[src/rtl/switch_nport_if.sv]
// Bus bundle for switch_nport: ingress handshake plus per-port egress
// handshakes. The packet source and consumers use the master side and the
// switch uses the slave side.
interface switch_nport_if #(
  parameter int ADDR_W    = 8,
  parameter int DATA_W    = 16,
  parameter int NUM_PORTS = 4
);
  logic                        vld;
  logic                        rdy;
  logic [ADDR_W-1:0]           addr;
  logic [DATA_W-1:0]           data;
  logic [NUM_PORTS-1:0]        out_vld;
  logic [NUM_PORTS-1:0]        out_rdy;
  logic [NUM_PORTS*ADDR_W-1:0] out_addr;
  logic [NUM_PORTS*DATA_W-1:0] out_data;

  modport master (
    output vld, addr, data, out_rdy,
    input  rdy, out_vld, out_addr, out_data
  );

  modport slave (
    input  vld, addr, data, out_rdy,
    output rdy, out_vld, out_addr, out_data
  );
endinterface

[src/rtl/switch_nport.sv]
// switch_nport: N-port address-routed packet switch with one FIFO per egress
// port. The top address bits select the port, and an all-ones address is
// broadcast to every port. The optional per-port accepted-packet counters
// (pkt_cnt) are built only when SWITCH_NPORT_STATS_EN is defined.
module switch_nport #(
  parameter int ADDR_W     = 8,
  parameter int DATA_W     = 16,
  parameter int NUM_PORTS  = 4,
  parameter int FIFO_DEPTH = 4
) (
  input  logic                    clk,
  input  logic                    rstn,
`ifdef SWITCH_NPORT_STATS_EN
  output logic [NUM_PORTS*16-1:0] pkt_cnt,
`endif
  switch_nport_if.slave           bus
);

  localparam int SEL_W = $clog2(NUM_PORTS);
  localparam int IDX_W = $clog2(FIFO_DEPTH);
  localparam int PTR_W = IDX_W + 1;
  localparam int ENT_W = ADDR_W + DATA_W;

  logic [SEL_W-1:0]     sel;
  logic                 bcast;
  logic                 acc;
  logic [NUM_PORTS-1:0] full;
  logic [NUM_PORTS-1:0] empty;
  logic [NUM_PORTS-1:0] push;
  logic [NUM_PORTS-1:0] pop;

  assign sel   = bus.addr[ADDR_W-1 -: SEL_W];
  assign bcast = &bus.addr;

  // Ingress ready uses current occupancy only, so a pop in this cycle does
  // not open a slot until the next cycle.
  always_comb begin
    bus.rdy = 1'b0;
    if (bcast) bus.rdy = ~|full;
    else       bus.rdy = ~full[sel];
  end

  assign acc = bus.vld & bus.rdy;

  for (genvar i = 0; i < NUM_PORTS; i++) begin : g_port
    logic [PTR_W-1:0] wr_ptr;
    logic [PTR_W-1:0] rd_ptr;
    logic [ENT_W-1:0] mem [FIFO_DEPTH];
    logic [ENT_W-1:0] head;

    // Pointers carry one extra wrap bit to tell full apart from empty.
    assign full[i]  = (wr_ptr[PTR_W-1] != rd_ptr[PTR_W-1]) &&
                      (wr_ptr[IDX_W-1:0] == rd_ptr[IDX_W-1:0]);
    assign empty[i] = (wr_ptr == rd_ptr);
    assign push[i]  = acc && (bcast || (sel == SEL_W'(i)));
    assign pop[i]   = ~empty[i] & bus.out_rdy[i];

    // FIFO storage and pointers; storage is cleared so the head reads zero after reset.
    always_ff @(posedge clk or negedge rstn) begin
      if (!rstn) begin
        wr_ptr <= '0;
        rd_ptr <= '0;
        for (int k = 0; k < FIFO_DEPTH; k++) mem[k] <= '0;
      end else begin
        if (push[i]) begin
          mem[wr_ptr[IDX_W-1:0]] <= {bus.addr, bus.data};
          wr_ptr                 <= wr_ptr + 1'b1;
        end
        if (pop[i]) rd_ptr <= rd_ptr + 1'b1;
      end
    end

    assign head                             = mem[rd_ptr[IDX_W-1:0]];
    assign bus.out_vld[i]                   = ~empty[i];
    assign bus.out_addr[i*ADDR_W +: ADDR_W] = head[ENT_W-1 -: ADDR_W];
    assign bus.out_data[i*DATA_W +: DATA_W] = head[DATA_W-1:0];

`ifdef SWITCH_NPORT_STATS_EN
    logic [15:0] cnt;

    // Accepted-packet counter; wraps naturally at 16 bits.
    always_ff @(posedge clk or negedge rstn) begin
      if (!rstn)        cnt <= '0;
      else if (push[i]) cnt <= cnt + 16'd1;
    end

    assign pkt_cnt[i*16 +: 16] = cnt;
`endif
  end

endmodule

[src/flat_wrapper.sv]
// flat-port wrapper written by rule: the top's interface ports become plain ports
module switch_nport_flat 
#(
  parameter int ADDR_W     = 8,
  parameter int DATA_W     = 16,
  parameter int NUM_PORTS  = 4,
  parameter int FIFO_DEPTH = 4
)
  (clk, rstn, bus_vld, bus_addr, bus_data, bus_out_rdy, bus_rdy, bus_out_vld, bus_out_addr, bus_out_data);
  switch_nport_if #(.ADDR_W(ADDR_W), .DATA_W(DATA_W), .NUM_PORTS(NUM_PORTS)) bus_i ();
  input  logic clk;
  input  logic rstn;
  input wire logic [$bits(bus_i.vld)-1:0] bus_vld;
  input wire logic [$bits(bus_i.addr)-1:0] bus_addr;
  input wire logic [$bits(bus_i.data)-1:0] bus_data;
  input wire logic [$bits(bus_i.out_rdy)-1:0] bus_out_rdy;
  output wire logic [$bits(bus_i.rdy)-1:0] bus_rdy;
  output wire logic [$bits(bus_i.out_vld)-1:0] bus_out_vld;
  output wire logic [$bits(bus_i.out_addr)-1:0] bus_out_addr;
  output wire logic [$bits(bus_i.out_data)-1:0] bus_out_data;
  assign bus_i.vld = bus_vld;
  assign bus_i.addr = bus_addr;
  assign bus_i.data = bus_data;
  assign bus_i.out_rdy = bus_out_rdy;
  assign bus_rdy = bus_i.rdy;
  assign bus_out_vld = bus_i.out_vld;
  assign bus_out_addr = bus_i.out_addr;
  assign bus_out_data = bus_i.out_data;
  switch_nport #(.ADDR_W(ADDR_W), .DATA_W(DATA_W), .NUM_PORTS(NUM_PORTS), .FIFO_DEPTH(FIFO_DEPTH)) u_core (.clk(clk), .rstn(rstn), .bus(bus_i));
endmodule
[config.mk]
export PLATFORM = asap7
export DESIGN_NAME = switch_nport_flat
export DESIGN_NICKNAME = d
export VERILOG_FILES = /design/src/rtl/switch_nport_if.sv /design/src/rtl/switch_nport.sv /design/src/flat_wrapper.sv
export SDC_FILE = /design/constraint.sdc
export NUM_CORES = 1
export LEC_CHECK = 0
export BUFFER_PORTS_ARGS = -buffer_cell BUFx2_ASAP7_75t_R
export CORE_ASPECT_RATIO = 0.5
export CORE_MARGIN = 1.2
export CORE_UTILIZATION = 33
export CORNER = TC
export DETAILED_ROUTE_END_ITERATION = 7
export PLACE_DENSITY = 0.52
export SLEW_MARGIN = 20
export SYNTH_ARGS = -nofsm -noshare
export SYNTH_HDL_FRONTEND = slang
export SYNTH_SLANG_ARGS = --single-unit
[constraint.sdc]
# times in ps, capacitances in fF
create_clock -name clk -period 355 [get_ports clk]
set_clock_uncertainty 10 [all_clocks]
set_input_delay 71 -clock clk [delete_from_list [all_inputs] [get_ports clk]]
set_output_delay 71 -clock clk [all_outputs]
set_load 1 [all_outputs]
==> key figures, run 1 <==
Outcome
  • Status: complete, but fails checks
  • Failing checks: hold timing, slew limit, setup timing

Final layout
  • Area grow syn2layout: 29.2%
  • Layout cell share with drive strength beyond 1: 0.396
  • Post-route cell area: 408 um^2
  • Number of antenna diodes: 0
  • # nets final: 2,955

Floorplanning
  • IO Pins: 132
  • Row Count: 80
  • Initial Util: 0.334
  • Die area: 0.00112 mm^2
  • Die Ht: 24.3 um
  • Die X: 46.1 um
  • Core area: 944 um^2

Logic synthesis
  • Count leader, synth: DFFASRHQNx1
  • Post-synthesis cell type count: 30
  • Post-Syn Instances: 2,215
  • Post-Syn Area: 316 um^2
  • Synthesis-stage register bit count: 408
  • Top cells by area, synth: DFFASRHQNx1 (49%), OA21x2 (8.9%), NAND2x1 (7.1%)
  • Synth area leader: DFFASRHQNx1
  • Fraction of registers with async set/reset: 1.00
  • Post-synth top cells: DFFASRHQNx1 (408), OA21x2 (275), NAND2x1 (256)
  • Mean Syn Cell Area: 0.142 um^2
  • Seq/Total Area, Yosys: 0.490
  • Synth warn: 1
  • Top cell type's share of synthesized area: 0.490
  • Ys flop type: DFFASRHQNx1

Power
  • Switching Share: 0.350
  • Maximum vdd drop: 0.00749 V
  • Internal: 0.00575 W
  • Sw power: 0.00310 W
  • Comb power frac: 0.555
  • Clock share of power: 0.137
  • Leakage power: 339 nW
  • Seq pwr share: 0.308
  • Pwr per Cell Area: 21,700 mW/mm^2

Routing
  • Highest routed layer: M5
  • Drt drc: 0
  • Post-DRT Antenna Nets: 0
  • Post-Route WL: 9520 um
  • M4 Routed Length: 858 um
  • Wire length on M2: 3710 um
  • Total number of vias: 24,600
  • Via density: 7.84
  • Wirelength per Cell: 3.03 um
  • Drt pass-1 iters: 4
  • Starting DRT DRC Count: 539
  • DR WL M3: 4720 um

Placement
  • Placer Congestion: 0.548
  • Port bufs: 131
  • DP HPWL: 5150 um
  • Dpl cell area: 350 um^2

Timing
  • Transition time of the tightest slew-check pin: 336 ps
  • Worst Setup Slack, final: -78.4 ps
  • Endpoints failing setup: 493
  • RSZ-0062 raised after global routing: true
  • Max Slew Vio Count: 30
  • WHS: -4.90 ps
  • Total Neg Setup Slack: -25,247 ps
  • Time the worst path needs with I/O delays and setup: 433 ps
  • Max_slew headroom: -0.0492
  • Final Hold Violating Endpoints: 1
  • Max Clock Freq: 2.31 GHz
  • Final Cycle Share: 1.22

Critical path
  • Critical Path Sink Type: register
  • Crit Path Max Fanout: 7
  • Critical Path Most Common Cell: BUFx6f
  • Critical path data required time: 406 ps
  • Cell family contributing the most delay on the critical path: buffers and inverters
  • CP Data Arrival Time: 485 ps
  • Slowest cell delay on critical path: 70 ps
  • Worst Path Buf+Inv: 5
  • Critical-path cell list: XNOR2x1 > AO33x2 > OR4x1 > BUFx3 > BUFx6f > BUFx6f > BUFx6f > AO31x2 > BUFx6f > NAND2x1 > OA21x2
  • Worst path slowest cell: DFFASRHQNx1
  • Critical Path Source Type: register
  • WS Path Type: reg2reg

Clock tree
  • Later-pin clock latency in the skew report: 83 ps
  • Clk buf depth: 3
  • CTS tree: built
  • Clock transition at the registers of the reported paths: 18 ps
  • Root Driver: BUFx16f
  • Htree depth: 1
  • Num CTS Buffers: 22
  • Clock Sinks: 408

GRT
  • Vias in the first global route: 20,600
  • Gr ovfl total: 0
  • Largest net degree at the start of global routing: 79
  • Global Route Usage Sum: 0.0958
  • First-pass GRT wire length: 13,200 um

Hold path
  • Worst hold-check path type: in2async

Run
  • MaxCap Viol Count: 0
-- layout by cell type (no fill, tap or decap), drive strengths merged --
master / instances
XNOR2: 21
AND5: 5
BUF: 522
OA21: 275
OR4: 139
AOI21: 8
OR3: 2
AO31: 9
XOR2: 8
OAI21: 72
AO22: 3
DFFASRHQN: 408
NAND2: 256
AND4: 7
OA211: 96
AND3: 100
NOR3: 6
AO21: 217
TIEHI: 408
NAND3: 1
AO33: 1
INV: 255
OR2: 78
NOR2: 37
AND2: 4
-- power groups by stage --
stage	Clock [W]	Sequential (W)	Combinational (W)
after floorplan	0	0.00265	0.00302
after global placement	0	0.00270	0.00381
after detailed placement	0	0.00269	0.00382
after CTS	0.00122	0.00268	0.00469
after global routing	0.00126	0.00276	0.00511
final	0.00121	0.00273	0.00491
-- logic make-up (layout without fill, tap and decap cells) --
logic type                count (synthesis)  in the layout  synth area share
DFF                                     408            408             0.490
other                                     1            408          0.000139
xor gates and xnor gates                 29             29            0.0149
AOI/OAI and AO/OA                       681            681             0.223
buffers and inverters                   461            777            0.0871
and+or+nand+nor                         635            635             0.185
-- flip-flops by register name, summed over array words and instances, names as in the netlist --
name and count:
u_core.g_port.rd_ptr 12, u_core.g_port.mem 384, u_core.g_port.wr_ptr 12
-- worst paths after layout --
path                                                                to  slack, ps                                   start  depth (start not counted)
worst max register to register    u_core.g_port[0].mem[79]$_DFFE_PN0P_        -78  u_core.g_port[1].rd_ptr[0]$_DFFE_PN0P_                         11
min in group clk                u_core.g_port[0].rd_ptr[0]$_DFFE_PN0P_         10                          bus_out_rdy[0]                          3
worst max-delay path              u_core.g_port[0].mem[79]$_DFFE_PN0P_        -78  u_core.g_port[1].rd_ptr[0]$_DFFE_PN0P_                         11
max in group asynchronous          u_core.g_port[1].mem[3]$_DFFE_PN0P_        157                                    rstn                          3
worst min register to register    u_core.g_port[1].mem[46]$_DFFE_PN0P_         44    u_core.g_port[1].mem[46]$_DFFE_PN0P_                          1
worst min-delay path              u_core.g_port[1].mem[77]$_DFFE_PN0P_         -5                                    rstn                          2
-- metal layers --
layer | track usage | up-vias
M1 | - | 8400
M2 | 0.238 | 14400
M3 | 0.198 | 1584
M4 | 0.0167 | 191
M5 | 0.0145 | 0
M6 | 0 | 0
M7 | 0 | -
-- area by class of cell --
class,instances,area [um^2]
flip-flops and latches,408,155
clock inverters,4,0.306
multi-input cells,1345,142
fillers,4687,536
repair buffers,488,63.9
well taps,201,5.86
tie cells,408,17.8
clock buffers,34,11.5
inverters,251,11.7
-- stage by stage --
stage | setup WS (ps) | total power, W | instances | utilization
finish | -78.4 | 0.00885 | 3139 | 0.432
global placement | -22.0 | 0.00650 | 2902 | 0.371
detailed placement | -22.4 | 0.00651 | 2902 | 0.371
floorplan | -9.35 | 0.00567 | 2622 | -
CTS | -81.8 | 0.00858 | 3052 | 0.410
global route | -87.7 | 0.00913 | 3139 | 0.432
-- what timing repair did --
| action | CTS | global route |
|---|---|---|
| hold buffers | 3 | 1 |
| pin swaps | 39 | 103 |
| setup buffers | 46 | 56 |
| endpoints found under the setup margin | 458 | 496 |
| endpoints found under the hold margin | 17 | 1 |
| gates resized for setup | 398 | 252 |
| gates cloned | 63 | 37 |
(Power assumes the default switching activity.)
==> inputs of run 2 (changes only) <==
--- a/config.mk
+++ b/config.mk
@@ -12,6 +12,7 @@
 export CORNER = TC
 export DETAILED_ROUTE_END_ITERATION = 7
 export PLACE_DENSITY = 0.52
+export REMOVE_ABC_BUFFERS = 1
 export SLEW_MARGIN = 20
 export SYNTH_ARGS = -nofsm -noshare
 export SYNTH_HDL_FRONTEND = slang
==> constraint.sdc (replaced) <==
# times in ps, capacitances in fF
create_clock -name clk -period 380 [get_ports clk]
set_clock_uncertainty 10 [all_clocks]
set_input_delay 76 -clock clk [delete_from_list [all_inputs] [get_ports clk]]
set_output_delay 76 -clock clk [all_outputs]
set_load 1 [all_outputs]
==> run 2 against run 1 <==
Against the previous run: the flow finishes with violations (setup timing); sequential power down 8.4%; cell count down 3.1%; setup slack better by 20 ps; combinational power down 10%; die area unchanged; critical path type is now reg2out; critical endpoint is now bus_rdy; highest routed layer unchanged.
==> key figures, run 2 (synthesized netlist as in run 1, its figures left out) <==
GRT
  • Gr ovfl total: 0 (unchanged)
  • Global Route Usage Sum: 0.0925 (-0.00327)
  • Largest net degree at the start of global routing: 75 (-5.1%)
  • First-pass GRT wire length: 12,800 um (-3.2%)
  • Vias in the first global route: 20,400 (-1.1%)

Power
  • Maximum vdd drop: 0.00709 V (-5.3%)
  • Pwr per Cell Area: 20,700 mW/mm^2 (-4.6%)
  • Comb power frac: 0.549 (-0.006)
  • Seq pwr share: 0.310 (+0.002)
  • Clock share of power: 0.141 (+0.004)
  • Switching Share: 0.350 (-0.000541)
  • Sw power: 0.00282 W (-9.1%)
  • Leakage power: 302 nW (-11%)
  • Internal: 0.00524 W (-8.9%)

Clock tree
  • Clk buf depth: 3 (unchanged)
  • Later-pin clock latency in the skew report: 84 ps (about the same)
  • Clock transition at the registers of the reported paths: 17 ps (about the same)
  • Clock Sinks: 408 (unchanged)
  • Htree depth: 1 (unchanged)
  • Root Driver: BUFx16f
  • Num CTS Buffers: 23 (+4.5%)
  • CTS tree: built

Floorplanning
  • IO Pins: 132 (unchanged)
  • Die X: 46.1 um (unchanged)
  • Initial Util: 0.334 (unchanged)
  • Die area: 0.00112 mm^2 (unchanged)
  • Row Count: 80 (unchanged)
  • Die Ht: 24.3 um (unchanged)
  • Core area: 944 um^2 (unchanged)

Final layout
  • Biggest regs: u_core.g_port.mem: 384 flops, u_core.g_port.rd_ptr: 12 flops, u_core.g_port.wr_ptr: 12 flops
  • Area grow syn2layout: 23.3%
  • Most frequent cells in the layout: DFFASRHQNx1 (408), TIEHIx1 (408), OA21x2 (275)
  • Layout filler cell count: 4,689 (+0.043%)
  • Top reg by flops: u_core.g_port.mem
  • Largest register FFs: 384 (unchanged)
  • Layout cell share with drive strength beyond 1: 0.340 (-0.0550)
  • Post-route cell area: 389 um^2 (-4.5%)
  • Number of antenna diodes: 0 (unchanged)
  • Final core utilization: 0.412 (-0.0196)
  • # nets final: 2,855 (-3.4%)

Outcome
  • Failing checks: setup timing
  • Status: complete, but fails checks

Routing
  • Starting DRT DRC Count: 478 (-11%)
  • Via density: 7.84 (about the same)
  • Drt pass-1 iters: 4 (unchanged)
  • Post-DRT Antenna Nets: 0 (unchanged)
  • Post-Route WL: 8990 um (-5.6%)
  • Total number of vias: 23,900 (-3.1%)
  • Drt drc: 0 (unchanged)
  • Wirelength per Cell: 2.95 um (-2.6%)

Critical path
  • CP Data Arrival Time: 352 ps (-133 ps)
  • Critical Path Sink Type: output port
  • Critical path data required time: 294 ps (-112 ps)
  • Critical Path Source Type: register
  • Crit Path Max Fanout: 3 (-4)
  • WS Path Type: reg2out

Timing
  • Transition time of the tightest slew-check pin: 194 ps (-142 ps)
  • Worst Setup Slack, final: -58.0 ps (+20.5 ps)
  • Max Slew Vio Count: 0 (-100%)
  • Endpoints failing setup: 311 (-37%)
  • Max_slew headroom: 0.395 (+0.444)
  • Final Hold Violating Endpoints: 0 (-1)
  • Time the worst path needs with I/O delays and setup: 438 ps
  • Final Cycle Share: 1.15
  • Max Clock Freq: 2.28 GHz
  • WHS: 6.06 ps (+11.0 ps)
  • RSZ-0062 raised after global routing: true
  • Total Neg Setup Slack: -4754 ps (+20,493 ps)

Placement
  • Placer Congestion: 0.539 (-1.8%)
  • Dpl cell area: 348 um^2 (-0.73%)
  • Pre-CTS setup slack: -6.24 ps (+16.1 ps)
  • DP HPWL: 4930 um (-4.1%)
  • Port bufs: 131 (unchanged)

Run
  • MaxCap Viol Count: 0 (unchanged)

Hold path
  • Worst hold-check path type: in2reg
-- run 2: cell count changes in the layout (fill, tap and decap cells not counted), sizes merged --
cell	delta
AO31	+1
INV	+3
BUF	-102
-- run 2: power by group through the flow --
stage               clock, W  sequential (W)  combinational [W]
CTS                  0.00114         0.00249            0.00433
finish               0.00114         0.00250            0.00442
detailed placement         0         0.00252            0.00352
global route         0.00118         0.00253            0.00462
floorplan                  0         0.00274            0.00239
global placement           0         0.00252            0.00351
-- run 2: layout make-up --
class | count | area (um^2) | area share
Clock buffer | 34 | 11.2 | 0.0288
Clock inverter | 7 | 0.671 | 0.00172
Inverter | 251 | 11.6 | 0.0298
Multi-Input combinational cell | 1346 | 136 | 0.351
Sequential cell | 408 | 155 | 0.397
Tap cell | 201 | 5.86 | 0.0151
Tie cell | 408 | 17.8 | 0.0459
Timing Repair Buffer | 386 | 50.9 | 0.131
-- run 2: routing by layer --
layer / part of all wire / GRT usage / wire (um) / vias to the layer above
M1: - / - / - / 8203
M2: 0.41 / 0.238 / 3660 / 14100
M3: 0.49 / 0.189 / 4360 / 1415
M4: 0.087 / 0.0131 / 782 / 161
M5: 0.021 / 0.0111 / 185 / 0
M6: 0 / 0 / 0 / 0
M7: 0 / 0 / 0 / -
-- run 2: path summary, 6_finish.rpt --
path	slack, ps	start	cells after the start	to
hold / removal	6	bus_out_rdy[3]	3	u_core.g_port[3].rd_ptr[0]$_DFFE_PN0P_
max in group asynchronous	191	rstn	3	u_core.g_port[0].mem[20]$_DFFE_PN0P_
min in group asynchronous	9	rstn	2	u_core.g_port[3].mem[46]$_DFFE_PN0P_
hold reg to reg	45	u_core.g_port[1].mem[46]$_DFFE_PN0P_	1	u_core.g_port[1].mem[46]$_DFFE_PN0P_
setup reg to reg	-39	u_core.g_port[0].wr_ptr[1]$_DFFE_PN0P_	11	u_core.g_port[1].mem[54]$_DFFE_PN0P_
setup / recovery	-58	u_core.g_port[1].rd_ptr[1]$_DFFE_PN0P_	7	bus_rdy
-- run 2: timing repair --
| item | CTS | global route |
|---|---|---|
| setup buffers | 40 | 17 |
| hold buffers | 1 | 0 |
| endpoints found under the hold margin | 26 | 0 |
| resized for setup | 306 | 117 |
| endpoints found under the setup margin | 103 | 296 |
| gates cloned | 57 | 15 |
| pin swaps | 39 | 68 |
-- run 2: through the flow --
stage               total power (W)  std cells
global route                0.00833       3041
finish                      0.00806       3041
floorplan                   0.00512       2412
CTS                         0.00797       3014
global placement            0.00603       2876
detailed placement          0.00604       2876
-- run 2: critical path, stage by stage, from the launching register on --
cell,delay (ps)
DFFASRHQNx1,72
XNOR2x1,33
AO33x2,43
OR4x1,40
BUFx6f,23
NAND3x2,15
BUFx6f,22
BUFx2,19
==> inputs of run 3 (changes only) <==
==> constraint.sdc (replaced) <==
# times in ps, capacitances in fF
create_clock -name clk -period 380 [get_ports clk]
set_clock_uncertainty 10 [all_clocks]
set_input_delay 19 -clock clk [delete_from_list [all_inputs] [get_ports clk]]
set_output_delay 19 -clock clk [all_outputs]
set_load 1 [all_outputs]
==> run 3 against run 2 <==
Against the previous run: sequential cell count did not move; utilization fell by 1.5 points; largest cell class unchanged; setup slack improved by 42 ps; cell count fell by 0.30%; the run still ends with setup timing unresolved; first-iteration DRC count rose by 4.2%.
==> key figures, run 3 (synthesized netlist as in run 1, its figures left out) <==
Timing
  • Final Cycle Share: 1.04 (-0.111)
  • Max_slew headroom: 0.422 (+0.0273)
  • Max Clock Freq: 2.53 GHz (+11%)
  • Time the worst path needs with I/O delays and setup: 396 ps (-42.3 ps)
  • Worst Setup Slack, final: -15.7 ps (+42.3 ps)
  • Max Slew Vio Count: 0 (unchanged)
  • RSZ-0062 raised after global routing: true
  • Endpoints failing setup: 189 (-39%)
  • Transition time of the tightest slew-check pin: 185 ps (-8.74 ps)
  • Final Hold Violating Endpoints: 0 (unchanged)

Hold path
  • HP Start: bus_data[6]
  • Worst hold-check path type: in2reg

Final layout
  • Number of antenna diodes: 0 (unchanged)
  • Biggest regs: u_core.g_port.mem: 384 flops, u_core.g_port.rd_ptr: 12 flops, u_core.g_port.wr_ptr: 12 flops
  • Layout cell share with drive strength beyond 1: 0.327 (-0.0130)
  • Post-route cell area: 375 um^2 (-3.7%)
  • Final Non-Filler Cells: 3,032 (-0.30%)
  • Largest register FFs: 384 (unchanged)
  • Final core utilization: 0.397 (-0.0152)
  • Top reg by flops: u_core.g_port.mem
  • Most frequent cells in the layout: DFFASRHQNx1 (408), TIEHIx1 (408), OA21x2 (275)
  • Area grow syn2layout: 18.7%
  • # nets final: 2,846 (-0.32%)

Floorplanning
  • Die Ht: 24.3 um (unchanged)
  • IO Pins: 132 (unchanged)
  • Core area: 944 um^2 (unchanged)
  • Initial Util: 0.334 (unchanged)
  • Die area: 0.00112 mm^2 (unchanged)
  • Die X: 46.1 um (unchanged)
  • Row Count: 80 (unchanged)

Critical path
  • Critical Path Sink Type: register
  • Crit Path Max Fanout: 10 (+7)
  • Worst setup path startpoint: u_core.g_port[0].rd_ptr[0]$_DFFE_PN0P_
  • CP Data Arrival Time: 459 ps (+107 ps)
  • Critical path data required time: 444 ps (+150 ps)
  • Critical Path Source Type: register
  • Reg-to-Reg Start: u_core.g_port[0].rd_ptr[0]$_DFFE_PN0P_
  • WS Path Type: reg2reg

Clock tree
  • Clock transition at the registers of the reported paths: 20 ps (+2 ps)
  • Clk buf depth: 3 (unchanged)
  • Root Driver: BUFx16f
  • Htree depth: 1 (unchanged)
  • Num CTS Buffers: 22 (-4.3%)
  • CTS tree: built
  • Later-pin clock latency in the skew report: 85 ps (about the same)
  • Clock Sinks: 408 (unchanged)

Outcome
  • Failing checks: setup timing
  • Status: complete, but fails checks

Placement
  • Cells after DPL: 2,865 (-0.38%)
  • Pre-CTS setup slack: -6.32 ps (-0.0872 ps)
  • Port bufs: 131 (unchanged)
  • Dpl cell area: 346 um^2 (-0.58%)
  • Placer Congestion: 0.535 (-0.58%)
  • DP HPWL: 4880 um (-1.2%)

Power
  • Leakage power: 277 nW (-8.4%)
  • Pwr per Cell Area: 19,700 mW/mm^2 (-4.7%)
  • Total Power: 0.00739 W (-8.2%)
  • Maximum vdd drop: 0.00737 V (+3.8%)

Routing
  • Post-Route WL: 8790 um (-2.2%)
  • Drt pass-1 iters: 4 (unchanged)
  • Total number of vias: 23,700 (-0.65%)
  • Post-DRT Antenna Nets: 0 (unchanged)
  • Wirelength per Cell: 2.90 um (-1.9%)
  • Drt drc: 0 (unchanged)
  • Starting DRT DRC Count: 498 (+4.2%)
  • Via density: 7.82 (-0.35%)

GRT
  • Global Route Usage Sum: 0.0892 (-0.00337)
  • Vias in the first global route: 20,200 (-0.84%)
  • First-pass GRT wire length: 12,400 um (-3.3%)
  • Gr ovfl total: 0 (unchanged)
  • Largest net degree at the start of global routing: 99 (+32%)

Run
  • MaxCap Viol Count: 0 (unchanged)
[run 3: power by group]
part	total [W]	switching (W)	internal [W]
logic	0.00376	0.00177	0.00199
registers	0.00248	0.000356	0.00213
clock network	0.00115	0.000471	0.000676
[run 3: area by class of cell]
cell class                 count  area, um^2
clock buffer                  33        11.4
clock inverter                 7       0.598
fill                        4655         569
inverter                     251        11.2
multi-input combinational   1346         134
sequential                   408         155
tap                          201        5.86
tie                          408        17.8
timing repair buffer         378        38.8
[run 3: repair_timing]
action | 4_1_cts | 5_1_grt
hold endpoints to repair | 297 | 1
endpoints found under the setup margin | 174 | 324
hold buffers | 70 | 1
setup buffers | 14 | 10
gates cloned | 11 | 21
pin swaps | 10 | 10
[run 3: per-layer routing]
layer  wire [um]  global-route usage  part of all wire  up-vias
M1             -                   -                 -     8191
M7             0                   0                 0        -
M5           224              0.0136             0.025        0
M2          3490               0.219              0.40    14000
M3          4380               0.188              0.50     1305
M6             0                   0                 0        0
M4           692              0.0123             0.079      180
[run 3: critical path, cell delays in order, from the launching register on]
cell	delay (ps)
DFFASRHQNx1	68
XNOR2x1	30
AO33x2	45
OR4x2	45
BUFx3	29
BUFx3	27
AO31x2	37
BUFx12f	31
BUFx4f	25
OA21x2	28
[run 3: final timing paths]
path	endpoint	slack, ps	depth (start not counted)
setup reg to reg	u_core.g_port[0].mem[42]$_DFFE_PN0P_	-16	9
hold / removal	u_core.g_port[3].mem[30]$_DFFE_PN0P_	5	4
min in group asynchronous	u_core.g_port[3].mem[78]$_DFFE_PN0P_	10	5
setup / recovery	u_core.g_port[0].mem[42]$_DFFE_PN0P_	-16	9
max in group asynchronous	u_core.g_port[2].mem[80]$_DFFE_PN0P_	273	5
hold reg to reg	u_core.g_port[1].mem[46]$_DFFE_PN0P_	44	1
[run 3: stage by stage]
stage,hold WS [ps],setup TNS [ps]
final,4.77,-1139
after global routing,1.66,-2164
after CTS,0.0979,-297
after detailed placement,33.6,-77.5
after global placement,33.9,0
after floorplan,-12.2,-184957
